===== src/rtl/sdp_ram_pkg.sv =====
// rtl/sdp_ram_pkg.sv - shared types and helpers for the simple-dual-port RAM
package sdp_ram_pkg;

  typedef enum logic {
    RDW_READ_OLD    = 1'b0,
    RDW_WRITE_FIRST = 1'b1
  } rdw_mode_e;

  typedef enum logic {
    INIT  = 1'b0,
    READY = 1'b1
  } init_state_e;

  function automatic int lanes(input int width, input int strb);
    return width / strb;
  endfunction

endpackage


===== src/rtl/sdp_ram_init_seq.sv =====
// rtl/sdp_ram_init_seq.sv - post-reset clear sequencer, one location per cycle
module sdp_ram_init_seq
  import sdp_ram_pkg::*;
#(
  parameter int DEPTH = 12,
  parameter int AW    = 4
) (
  input  logic          clk,
  input  logic          rst_n,
  output logic          clr_we,
  output logic [AW-1:0] clr_addr,
  output logic          init_done
);

  init_state_e   state_q, state_d;
  logic [AW-1:0] cnt_q, cnt_d;

  always_ff @(posedge clk or negedge rst_n) begin
    if (!rst_n) begin
      state_q <= INIT;
      cnt_q   <= '0;
    end else begin
      state_q <= state_d;
      cnt_q   <= cnt_d;
    end
  end

  always_comb begin
    state_d = state_q;
    cnt_d   = cnt_q;
    if (state_q == INIT) begin
      if (cnt_q == AW'(DEPTH - 1)) state_d = READY;
      else                         cnt_d   = cnt_q + AW'(1);
    end
  end

  always_comb begin
    clr_we    = (state_q == INIT);
    clr_addr  = cnt_q;
    init_done = (state_q == READY);
  end

endmodule


===== src/rtl/sdp_ram.sv =====
// rtl/sdp_ram.sv - simple-dual-port RAM with byte strobes, selectable read latency and RDW policy
module sdp_ram
  import sdp_ram_pkg::*;
#(
  parameter int                 WIDTH      = 32,
  parameter int                 DEPTH      = 12,
  parameter int                 STRB_WIDTH = 8,
  parameter int                 RD_LATENCY = 1,
  parameter rdw_mode_e          RDW_MODE   = RDW_READ_OLD,
  parameter logic [WIDTH-1:0]   INIT_VALUE = '0,
  localparam int                LANES      = lanes(WIDTH, STRB_WIDTH),
  localparam int                AW         = (DEPTH > 1) ? $clog2(DEPTH) : 1
) (
  input  logic             CLK,
  input  logic             RST_N,
  output logic             INIT_DONE,
  input  logic             WR_EN,
  input  logic [AW-1:0]    WR_ADDR,
  input  logic [WIDTH-1:0] WR_DATA,
  input  logic [LANES-1:0] WR_STRB,
  input  logic             RD_EN,
  input  logic [AW-1:0]    RD_ADDR,
  output logic [WIDTH-1:0] RD_DATA,
  output logic             RD_VALID
);

  if (WIDTH % STRB_WIDTH != 0) begin : g_chk_width
    $error("sdp_ram: WIDTH must be a multiple of STRB_WIDTH");
  end
  if (RD_LATENCY != 1 && RD_LATENCY != 2) begin : g_chk_lat
    $error("sdp_ram: RD_LATENCY must be 1 or 2");
  end

  logic          clr_we;
  logic [AW-1:0] clr_addr;

  sdp_ram_init_seq #(.DEPTH(DEPTH), .AW(AW)) u_init_seq (
    .clk       (CLK),
    .rst_n     (RST_N),
    .clr_we    (clr_we),
    .clr_addr  (clr_addr),
    .init_done (INIT_DONE)
  );

  logic [WIDTH-1:0] mem_q [DEPTH];

  logic             wr_ok, rd_ok, rd_in_range;
  logic             arr_we;
  logic [AW-1:0]    arr_addr;
  logic [WIDTH-1:0] arr_data;
  logic [LANES-1:0] arr_strb;
  logic [WIDTH-1:0] rd_word;

  // Range checks widen by one bit so a power-of-two DEPTH still compares correctly.
  always_comb begin
    wr_ok       = INIT_DONE & WR_EN & ({1'b0, WR_ADDR} < (AW+1)'(DEPTH));
    rd_ok       = INIT_DONE & RD_EN;
    rd_in_range = ({1'b0, RD_ADDR} < (AW+1)'(DEPTH));
  end

  always_comb begin
    if (clr_we) begin
      arr_we   = 1'b1;
      arr_addr = clr_addr;
      arr_data = INIT_VALUE;
      arr_strb = '1;
    end else begin
      arr_we   = wr_ok;
      arr_addr = WR_ADDR;
      arr_data = WR_DATA;
      arr_strb = WR_STRB;
    end
  end

  always_ff @(posedge CLK) begin
    if (arr_we) begin
      for (int i = 0; i < LANES; i++) begin
        if (arr_strb[i]) mem_q[arr_addr][i*STRB_WIDTH +: STRB_WIDTH] <= arr_data[i*STRB_WIDTH +: STRB_WIDTH];
      end
    end
  end

  always_comb begin
    rd_word = '0;
    if (rd_in_range) begin
      rd_word = mem_q[RD_ADDR];
      if (RDW_MODE == RDW_WRITE_FIRST && wr_ok && WR_ADDR == RD_ADDR) begin
        for (int i = 0; i < LANES; i++) begin
          if (WR_STRB[i]) rd_word[i*STRB_WIDTH +: STRB_WIDTH] = WR_DATA[i*STRB_WIDTH +: STRB_WIDTH];
        end
      end
    end
  end

  logic             v1_q, v1_d;
  logic [WIDTH-1:0] d1_q, d1_d;

  always_comb begin
    v1_d = rd_ok;
    d1_d = rd_ok ? rd_word : d1_q;
  end

  always_ff @(posedge CLK or negedge RST_N) begin
    if (!RST_N) begin
      v1_q <= 1'b0;
      d1_q <= '0;
    end else begin
      v1_q <= v1_d;
      d1_q <= d1_d;
    end
  end

  if (RD_LATENCY == 2) begin : g_lat2
    logic             v2_q, v2_d;
    logic [WIDTH-1:0] d2_q, d2_d;

    always_comb begin
      v2_d = v1_q;
      d2_d = v1_q ? d1_q : d2_q;
    end

    always_ff @(posedge CLK or negedge RST_N) begin
      if (!RST_N) begin
        v2_q <= 1'b0;
        d2_q <= '0;
      end else begin
        v2_q <= v2_d;
        d2_q <= d2_d;
      end
    end

    assign RD_VALID = v2_q;
    assign RD_DATA  = d2_q;
  end else begin : g_lat1
    assign RD_VALID = v1_q;
    assign RD_DATA  = d1_q;
  end

endmodule


===== config.mk =====
export PLATFORM = ihp-sg13g2
export DESIGN_NAME = sdp_ram
export DESIGN_NICKNAME = d
export VERILOG_FILES = /design/src/rtl/sdp_ram_pkg.sv /design/src/rtl/sdp_ram_init_seq.sv /design/src/rtl/sdp_ram.sv
export SDC_FILE = /design/constraint.sdc
export NUM_CORES = 1
export LEC_CHECK = 0
export ABC_CLOCK_PERIOD_IN_PS = 3100
export CAP_MARGIN = 20
export CORE_ASPECT_RATIO = 0.6
export CORE_MARGIN = 22
export CORE_UTILIZATION = 55
export DETAILED_ROUTE_END_ITERATION = 10
export DONT_BUFFER_PORTS = 1
export PLACE_DENSITY = 0.73
export SETUP_SLACK_MARGIN = 0.02
export SLEW_MARGIN = 20
export SYNTH_ARGS = -nofsm -noshare
export SYNTH_HDL_FRONTEND = slang
export SYNTH_SLANG_ARGS = --single-unit

===== constraint.sdc =====
create_clock -name CLK -period 3.1 [get_ports CLK]
set_input_delay 0.31 -clock CLK [delete_from_list [all_inputs] [get_ports CLK]]
set_output_delay 0.31 -clock CLK [all_outputs]
set_load 0.1 [all_outputs]

===== ihp-sg13g2_excerpts/config.mk =====
# Some lines of ihp-sg13g2/config.mk
# A value set with ?= is a default, which the design's own settings replace.
export DONT_USE_CELLS += \
sg13g2_lgcp_1 \
sg13g2_sighold \
sg13g2_slgcp_1 \
sg13g2_dfrbp_2
export IO_PLACER_V ?= Metal2
export IO_PLACER_H ?= Metal3
export CORE_MARGIN ?= 17.5
export PLACE_DENSITY ?= 0.65
export MIN_ROUTING_LAYER    ?= Metal2
export MAX_ROUTING_LAYER    ?= Metal5

===== ihp-sg13g2_excerpts/tech.lef =====
# Some lines of ihp-sg13g2/lef/sg13g2_tech.lef
LAYER Metal2
  TYPE ROUTING ;
  DIRECTION VERTICAL ;
  PITCH 0.48 ;
  WIDTH 0.20 ;
END Metal2
LAYER Metal3
  TYPE ROUTING ;
  DIRECTION HORIZONTAL ;
  PITCH 0.42 ;
  WIDTH 0.20 ;
END Metal3
LAYER Metal4
  TYPE ROUTING ;
  DIRECTION VERTICAL ;
  PITCH 0.48 ;
  WIDTH 0.20 ;
END Metal4
LAYER Metal5
  TYPE ROUTING ;
  DIRECTION HORIZONTAL ;
  PITCH 0.42 ;
  WIDTH 0.20 ;
END Metal5
# Some lines of ihp-sg13g2/lef/sg13g2_stdcell.lef
SITE CoreSite
  CLASS CORE ;
  SIZE 0.48 BY 3.78 ;
END CoreSite

===== ihp-sg13g2_excerpts/setRC.tcl =====
# Some lines of ihp-sg13g2/setRC.tcl
# kohm/um and pF/um, for estimates until the routed wires are extracted.
set_layer_rc -layer Metal2 -resistance 2.53519E-03 -capacitance 1.69121E-04
set_layer_rc -layer Metal3 -resistance 1.54329E-03 -capacitance 1.82832E-04
set_layer_rc -layer Metal4 -resistance 6.31424E-04 -capacitance 1.66454E-04
set_layer_rc -layer Metal5 -resistance 6.84051E-04 -capacitance 8.57431E-05
set_wire_rc -signal -resistance 2.07259E-03 -capacitance 1.73072E-04
set_wire_rc -clock -resistance 2.48603E-03 -capacitance 1.44812E-04

===== ihp-sg13g2_excerpts/cells.lib =====
/* Parts of the Liberty data used for synthesis and timing (excerpt, values as in the source).
   Cells: for some kinds of gate, the type with the most instances after synthesis. It also covers
   part of the worst setup path after layout. Delay tables are given for some arcs of that path, cut
   to the rows and columns near its slews and loads. Of an arc's conditions, only those that set its
   delay on the path are kept. Further tables are examples, with their first few index points only.
   Everything else is left out. */
/* ihp-sg13g2/lib/sg13g2_stdcell_typ_1p20V_25C.lib */
library (sg13g2_stdcell_typ_1p20V_25C) {
  delay_model : table_lookup;
  capacitive_load_unit (1,pf);
  leakage_power_unit : "1pW";
  time_unit : "1ns";
  voltage_unit : "1V";
  nom_temperature : 25;
  nom_voltage : 1.2;
  operating_conditions (sg13g2_stdcell_typ_1p20V_25C) {
    process : 1;
    temperature : 25;
    voltage : 1.2;
  }
  power_lut_template (POWER_7x7ds1) {
    variable_1 : input_transition_time;
    variable_2 : total_output_net_capacitance;
  }
  lu_table_template (TIMING_DELAY_7x7ds1) {
    variable_1 : input_net_transition;
    variable_2 : total_output_net_capacitance;
  }
  power_lut_template (passive_POWER_7x1ds1) {
    variable_1 : input_transition_time;
  }
  cell (sg13g2_buf_1) {
    area : 7.2576;
    pin (X) {
      direction : "output";
      function : "A";
      timing () {
        related_pin : "A";
        timing_sense : positive_unate;
        timing_type : combinational;
        cell_rise (TIMING_DELAY_7x7ds1) {
          index_1 ("0.0186, 0.0966, 0.174");
          index_2 ("0.001, 0.0234, 0.039, 0.0648, 0.108, 0.18");
          values ( \
            "0.0497009, 0.115315, 0.158891, 0.230819, 0.350969, 0.551218", \
            "0.0829743, 0.149228, 0.192875, 0.26469, 0.385024, 0.585176", \
            "0.103788, 0.170779, 0.214343, 0.286279, 0.406452, 0.606907" \
          );
        }
      }
    }
    pin (A) {
      direction : "input";
      capacitance : 0.00226339;
      rise_capacitance : 0.00229273;
      fall_capacitance : 0.00223405;
    }
  }
  cell (sg13g2_dfrbpq_1) {
    area : 48.9888;
    cell_leakage_power : 510.516;
    pin (Q) {
      direction : "output";
      function : "IQ";
      timing () {
        related_pin : "CLK";
        timing_sense : non_unate;
        timing_type : rising_edge;
        cell_rise (TIMING_DELAY_7x7ds1) {
          index_1 ("0.0186, 0.0966, 0.174");
          index_2 ("0.0234, 0.039, 0.0648");
          values ( \
            "0.221556, 0.264872, 0.336742", \
            "0.259702, 0.303134, 0.374646", \
            "0.28525, 0.328671, 0.400172" \
          );
        }
      }
    }
    pin (CLK) {
      direction : "input";
      capacitance : 0.00276968;
      rise_capacitance : 0.00296935;
      fall_capacitance : 0.00253673;
      internal_power () {
        rise_power (passive_POWER_7x1ds1) {
          index_1 ("0.0186, 0.0966, 0.174");
          values ( \
            "0.0110468, 0.0106605, 0.0106869" \
          );
        }
      }
    }
    pin (D) {
      direction : "input";
      capacitance : 0.00141962;
      rise_capacitance : 0.00140953;
      fall_capacitance : 0.00142972;
    }
    pin (RESET_B) {
      direction : "input";
      capacitance : 0.00508666;
      rise_capacitance : 0.00509659;
      fall_capacitance : 0.00507838;
    }
    ff (IQ,IQN) {
      clear : "RESET_B'";
      clocked_on : "CLK";
      next_state : "D";
    }
  }
  cell (sg13g2_inv_1) {
    area : 5.4432;
    cell_leakage_power : 63.0032;
    pin (Y) {
      direction : "output";
      function : "!(A)";
    }
    pin (A) {
      direction : "input";
      capacitance : 0.00286745;
      rise_capacitance : 0.0029192;
      fall_capacitance : 0.00281571;
    }
  }
  cell (sg13g2_inv_4) {
    area : 10.8864;
    pin (Y) {
      direction : "output";
      function : "!(A)";
      timing () {
        related_pin : "A";
        timing_sense : negative_unate;
        timing_type : combinational;
        cell_fall (TIMING_DELAY_7x7ds1) {
          index_1 ("0.3294, 0.6408, 1.263");
          index_2 ("0.001, 0.0936");
          values ( \
            "0.0498548, 0.202455", \
            "0.0632911, 0.277363", \
            "0.0809626, 0.381209" \
          );
        }
      }
    }
    pin (A) {
      direction : "input";
      capacitance : 0.0112211;
      rise_capacitance : 0.0114223;
      fall_capacitance : 0.0110198;
    }
  }
  cell (sg13g2_mux2_1) {
    area : 18.144;
    cell_leakage_power : 246.339;
    pin (X) {
      direction : "output";
      function : "(!S*A0)+(S*A1)";
      timing () {
        related_pin : "S";
        timing_sense : negative_unate;
        timing_type : combinational;
        when : "(A0 * !A1)";
        cell_rise (TIMING_DELAY_7x7ds1) {
          index_1 ("0.0186, 0.0966, 0.174");
          index_2 ("0.0234, 0.039");
          values ( \
            "0.184804, 0.228487", \
            "0.218209, 0.261906", \
            "0.238893, 0.282511" \
          );
        }
      }
      internal_power () {
        related_pin : "S";
        rise_power (POWER_7x7ds1) {
          index_1 ("0.0186, 0.0966, 0.174");
          index_2 ("0.001, 0.0234, 0.039");
          values ( \
            "0.00907677, 0.00945737, 0.00948487", \
            "0.00898543, 0.00934673, 0.00940513", \
            "0.00895423, 0.00924473, 0.00930633" \
          );
        }
      }
    }
    pin (A0) {
      direction : "input";
      capacitance : 0.00278055;
      rise_capacitance : 0.00282301;
      fall_capacitance : 0.00273808;
    }
    pin (A1) {
      direction : "input";
      capacitance : 0.00288461;
      rise_capacitance : 0.0029269;
      fall_capacitance : 0.00284232;
    }
    pin (S) {
      direction : "input";
      capacitance : 0.00505031;
      rise_capacitance : 0.00509659;
      fall_capacitance : 0.00500403;
    }
  }
  cell (sg13g2_nand4_1) {
    area : 10.8864;
    cell_leakage_power : 91.5718;
    pin (Y) {
      direction : "output";
      function : "!(A*B*C*D)";
    }
    pin (A) {
      direction : "input";
      capacitance : 0.00287103;
      rise_capacitance : 0.00290247;
      fall_capacitance : 0.00283958;
    }
    pin (B) {
      direction : "input";
      capacitance : 0.00301034;
      rise_capacitance : 0.00310698;
      fall_capacitance : 0.00291369;
    }
    pin (C) {
      direction : "input";
      capacitance : 0.00302907;
      rise_capacitance : 0.00313842;
      fall_capacitance : 0.00291972;
    }
    pin (D) {
      direction : "input";
      capacitance : 0.00299934;
      rise_capacitance : 0.00312127;
      fall_capacitance : 0.00287742;
    }
  }
  cell (sg13g2_o21ai_1) {
    area : 9.072;
    cell_leakage_power : 126.64;
    pin (Y) {
      direction : "output";
      function : "!((A1+A2)*B1)";
      timing () {
        related_pin : "B1";
        timing_sense : negative_unate;
        timing_type : combinational;
        when : "(!A1 * A2)";
        cell_rise (TIMING_DELAY_7x7ds1) {
          index_1 ("0.0966, 0.174, 0.3294");
          index_2 ("0.001, 0.0234, 0.039");
          values ( \
            "0.049992, 0.147256, 0.200681", \
            "0.0625123, 0.18345, 0.241251", \
            "0.0802571, 0.241576, 0.311932" \
          );
        }
      }
    }
    pin (A1) {
      direction : "input";
      capacitance : 0.00337155;
      rise_capacitance : 0.00346418;
      fall_capacitance : 0.00327892;
    }
    pin (A2) {
      direction : "input";
      capacitance : 0.0033406;
      rise_capacitance : 0.00352754;
      fall_capacitance : 0.00315366;
    }
    pin (B1) {
      direction : "input";
      capacitance : 0.00320963;
      rise_capacitance : 0.00329962;
      fall_capacitance : 0.00311964;
    }
  }
}

## Use of the excerpt's cells after synthesis

Cells by type:

| cell type | number | total area (µm²) |
|---|---|---|
| dfrbpq_1 | 422 | 20,673.3 |
| o21ai_1 | 193 | 1,750.9 |
| nand4_1 | 192 | 2,090.2 |
| inv_1 | 163 | 887.2 |
| mux2_1 | 155 | 2,812.3 |
| buf_1 | 55 | 399.2 |
| inv_4 | 1 | 10.9 |
| other types (27) | 959 | 11,195.3 |
| all cells | 2,140 | 39,819.3 |

## Slew, load and delay along the final worst setup path

With extracted wires. A load is pins plus wire; the timer also models wire resistance, so a delay can differ from the table's value at that load.

| start of the path | value |
|---|---|
| path type | register to register |
| clock arrival at the launching flip-flop | 0.2855 ns |

Arcs:

| cell type | pins | edge in and out | wire delay to the input (ns) | slew at the input (ns) | load capacitance (pF) | cell delay (ns) |
|---|---|---|---|---|---|---|
| dfrbpq_1 | CLK to Q | rise to rise | 0.0000 | 0.0249 | 0.0354 | 0.2580 |
| buf_1 | A to X | rise to rise | 0.0002 | 0.1488 | 0.1406 | 0.4848 |
| inv_4 | A to Y | rise to fall | 0.0007 | 0.5729 | 0.0088 | 0.0773 |
| mux2_1 | S to X | fall to rise | 0.0000 | 0.0721 | 0.0384 | 0.2490 |
| buf_1 | A to X | rise to rise | 0.0004 | 0.1639 | 0.0206 | 0.1595 |
| buf_1 | A to X | rise to rise | 0.0003 | 0.0928 | 0.0344 | 0.1777 |
| buf_1 | A to X | rise to rise | 0.0010 | 0.1459 | 0.0375 | 0.2019 |
| buf_1 | A to X | rise to rise | 0.0008 | 0.1583 | 0.0442 | 0.2238 |
| nand4_1 | D to Y | rise to fall | 0.0013 | 0.1855 | 0.0057 | 0.1678 |
| o21ai_1 | B1 to Y | fall to rise | 0.0000 | 0.1185 | 0.0070 | 0.0814 |

| end of the path | value |
|---|---|
| arrival | 2.3718 ns |
| data required time | 3.2426 ns |
| path slack | 0.8709 ns |

==> metrics.cfg <==
[outcome]
status=finished, final reports clean

[critical_path]
crit_required_ns=3.24
worstPathMaxFanout=8
worstReg2RegEnd=mem_q[7][19]
r2r_setup_slack_ns=0.87
worst-setup-path-type=reg2reg
crit_path_start_kind=flip-flop
crit-reg2reg-launch=u_init_seq.init_done
ff2ff_path_depth=9
end_kind=flip-flop
arrival_ns=2.37

[timing]
setup-violations-final=0
post-route-period-util=0.719
max_slew.worst_pin.slew_ns=0.745
setup_tns_ns=0
worst_clock_skew_ns=0.0103
rsz0062_at_grt=false
timing.fmax_mhz=449
fanout_violations=0
slew_headroom=0.703
min_period_ns=2.23
hold_violations=0
maxSlewViolCount=0

[yosys]
yosysMostFrequentCell=dfrbpq_1
synth-seq-cells=422
synth_area_leaders=dfrbpq_1, mux2_1, nand4_1
yosysTopAreaCell=dfrbpq_1
synthCells=2140
synthDistinctLibCells=34
yosysWarnings=1
synth_commonest_cells=dfrbpq_1, o21ai_1, nand4_1
yosys.area.top_type_share=0.519
ys.flop_type=dfrbpq_1
syn_area_um2=39800
synth-seq-area-share=0.519
syn_area_per_cell_um2=18.6

[placement]
dp_hpwl_mm=58.4
portBuffers=0
gp_congestion=0.482
place_area_um2=40400

[route]
final_antenna_net_count=0
first_iter_violations=926
wl_metal3_mm=37.2
vias_per_cell=6.36
metal2_length_mm=38.5
wl_mm=78.3
vias=15900
drtPass1Iterations=5
routedWlPerCell_um=31.3
drc=0
dr_wl_metal4_mm=2.55

[clock_network]
cts_max_level=3
clk_pin_slew_ns=0.02
cts-buffers-inserted=62
cts_tree=built
clock_latency_ns=0.29
cts_resized=0
root_buffer=buf_16
hold_buffers=0
cts_sinks=422
post_cts.repair.setup_buffers=0
clock_path_buffers=3

[die]
core_um2=70800
chipWidth_um=391
io_pins=82
taps=0
std_cell_rows=54
start_util=0.562
die_area_um2=98800
fp.dieH_um=252

[global_route]
track_usage=0.101
antenna_found_initial=0
grt_pass1_wl_mm=119
grt_start_max_net_pins=258
overflow=0
grt_pass1_vias=16200

[power_and_ir_drop]
power.density_nw_per_um2=332
irDropWorstVdd_mv=14.6
leakagePower_nw=1970
finalPower_mw=14.4

[layout]
diodes=0
layout-drive-gt1-share=0.0415
area_growth_pct=8.96
stdcell_area_um2=43400
final_nets=2552

[min_path]
hold_class=in2async

[job]
cap_viol_max_count=0

-- metal layers --
| layer | vias up | share of wire | track usage |
|---|---|---|---|
| Metal1 | 8096 | - | - |
| Metal5 | - | 0.00060 | 0 |
| Metal4 | 6 | 0.033 | 0.00144 |
| Metal3 | 436 | 0.47 | 0.178 |
| Metal2 | 7400 | 0.49 | 0.229 |
-- critical path, cell delays in order, from the launching register on --
cell and delay (ns):
dfrbpq_1 0.26, buf_1 0.48, inv_4 0.08, mux2_1 0.25
buf_1 0.16, buf_1 0.18, buf_1 0.20, buf_1 0.22
nand4_1 0.17, o21ai_1 0.08
-- cells by family (layout without fill, tap and decap cells) --
| logic type | after synthesis | count (layout) | synth area share |
|---|---|---|---|
| buffers and inverters | 429 | 412 | 0.110 |
| DFF | 422 | 422 | 0.519 |
| other | 1 | 384 | 0.000182 |
| AOI/OAI and AO/OA | 308 | 308 | 0.0790 |
| and+or+nand+nor | 790 | 790 | 0.189 |
| xor gates and xnor gates | 2 | 2 | 0.000729 |
| muxes | 188 | 188 | 0.102 |
-- area by class of cell --
cell class                      instances  area, µm²
Inverter                              164        898
Tie cell                              384       2790
Clock buffer                           65       2950
Sequential cell                       422      20700
Multi-Input combinational cell       1288      14800
Clock inverter                          1       7.26
Timing Repair Buffer                  182       1320
Fill cell                            3459      27500
-- power by group --
| group | total (mW) | internal (mW) | switching (mW) |
|---|---|---|---|
| logic | 1.01 | 0.492 | 0.518 |
| clock network | 4.65 | 3.05 | 1.61 |
| registers | 8.76 | 8.33 | 0.429 |
-- cell usage in the layout, fill, tap and decap left out --
cell type / count
a21o_1: 73
a21oi_1: 2
a21oi_2: 4
a22oi_1: 36
and2_1: 42
and4_1: 1
buf_1: 181
buf_16: 65
buf_2: 1
dfrbpq_1: 422
inv_1: 163
inv_2: 1
inv_4: 1
mux2_1: 155
mux2_2: 1
mux4_1: 32
nand2_1: 131
nand2_2: 3
nand2b_1: 130
nand2b_2: 1
nand3_1: 152
nand4_1: 192
nor2_1: 6
nor2_2: 1
nor2b_1: 6
nor2b_2: 2
nor3_1: 82
nor3_2: 24
o21ai_1: 193
or2_1: 1
or3_1: 16
tiehi: 384
xnor2_1: 2
-- worst max-delay path by stage --
stage / startpoint / endpoint
2_1_floorplan: u_init_seq.init_done / mem_q[11][0]
3_3_place_gp: u_init_seq.init_done / mem_q[4][17]
3_5_place_dp: u_init_seq.init_done / mem_q[7][19]
4_1_cts: u_init_seq.init_done / mem_q[7][19]
5_1_grt: u_init_seq.init_done / mem_q[4][19]
6_report: u_init_seq.init_done / mem_q[7][19]
-- flip-flops by register name, indices dropped and copies added, names as in the netlist --
register,flops
RD_DATA,32
RD_VALID,1
mem_q,384
u_init_seq.clr_addr,4
u_init_seq.init_done,1
-- metrics by stage --
stage | util | hold slack (ns) | instances | setup slack [ns]
floorplan | - | 0.277 | 2523 | 1.57
global placement | 0.571 | 0.288 | 2440 | 1.01
detailed placement | 0.571 | 0.290 | 2440 | 0.925
CTS | 0.612 | 0.0886 | 2506 | 0.902
global route | 0.612 | 0.0903 | 2506 | 0.761
finish | 0.612 | 0.126 | 2506 | 0.871
Power figures use the tool's default switching activity.
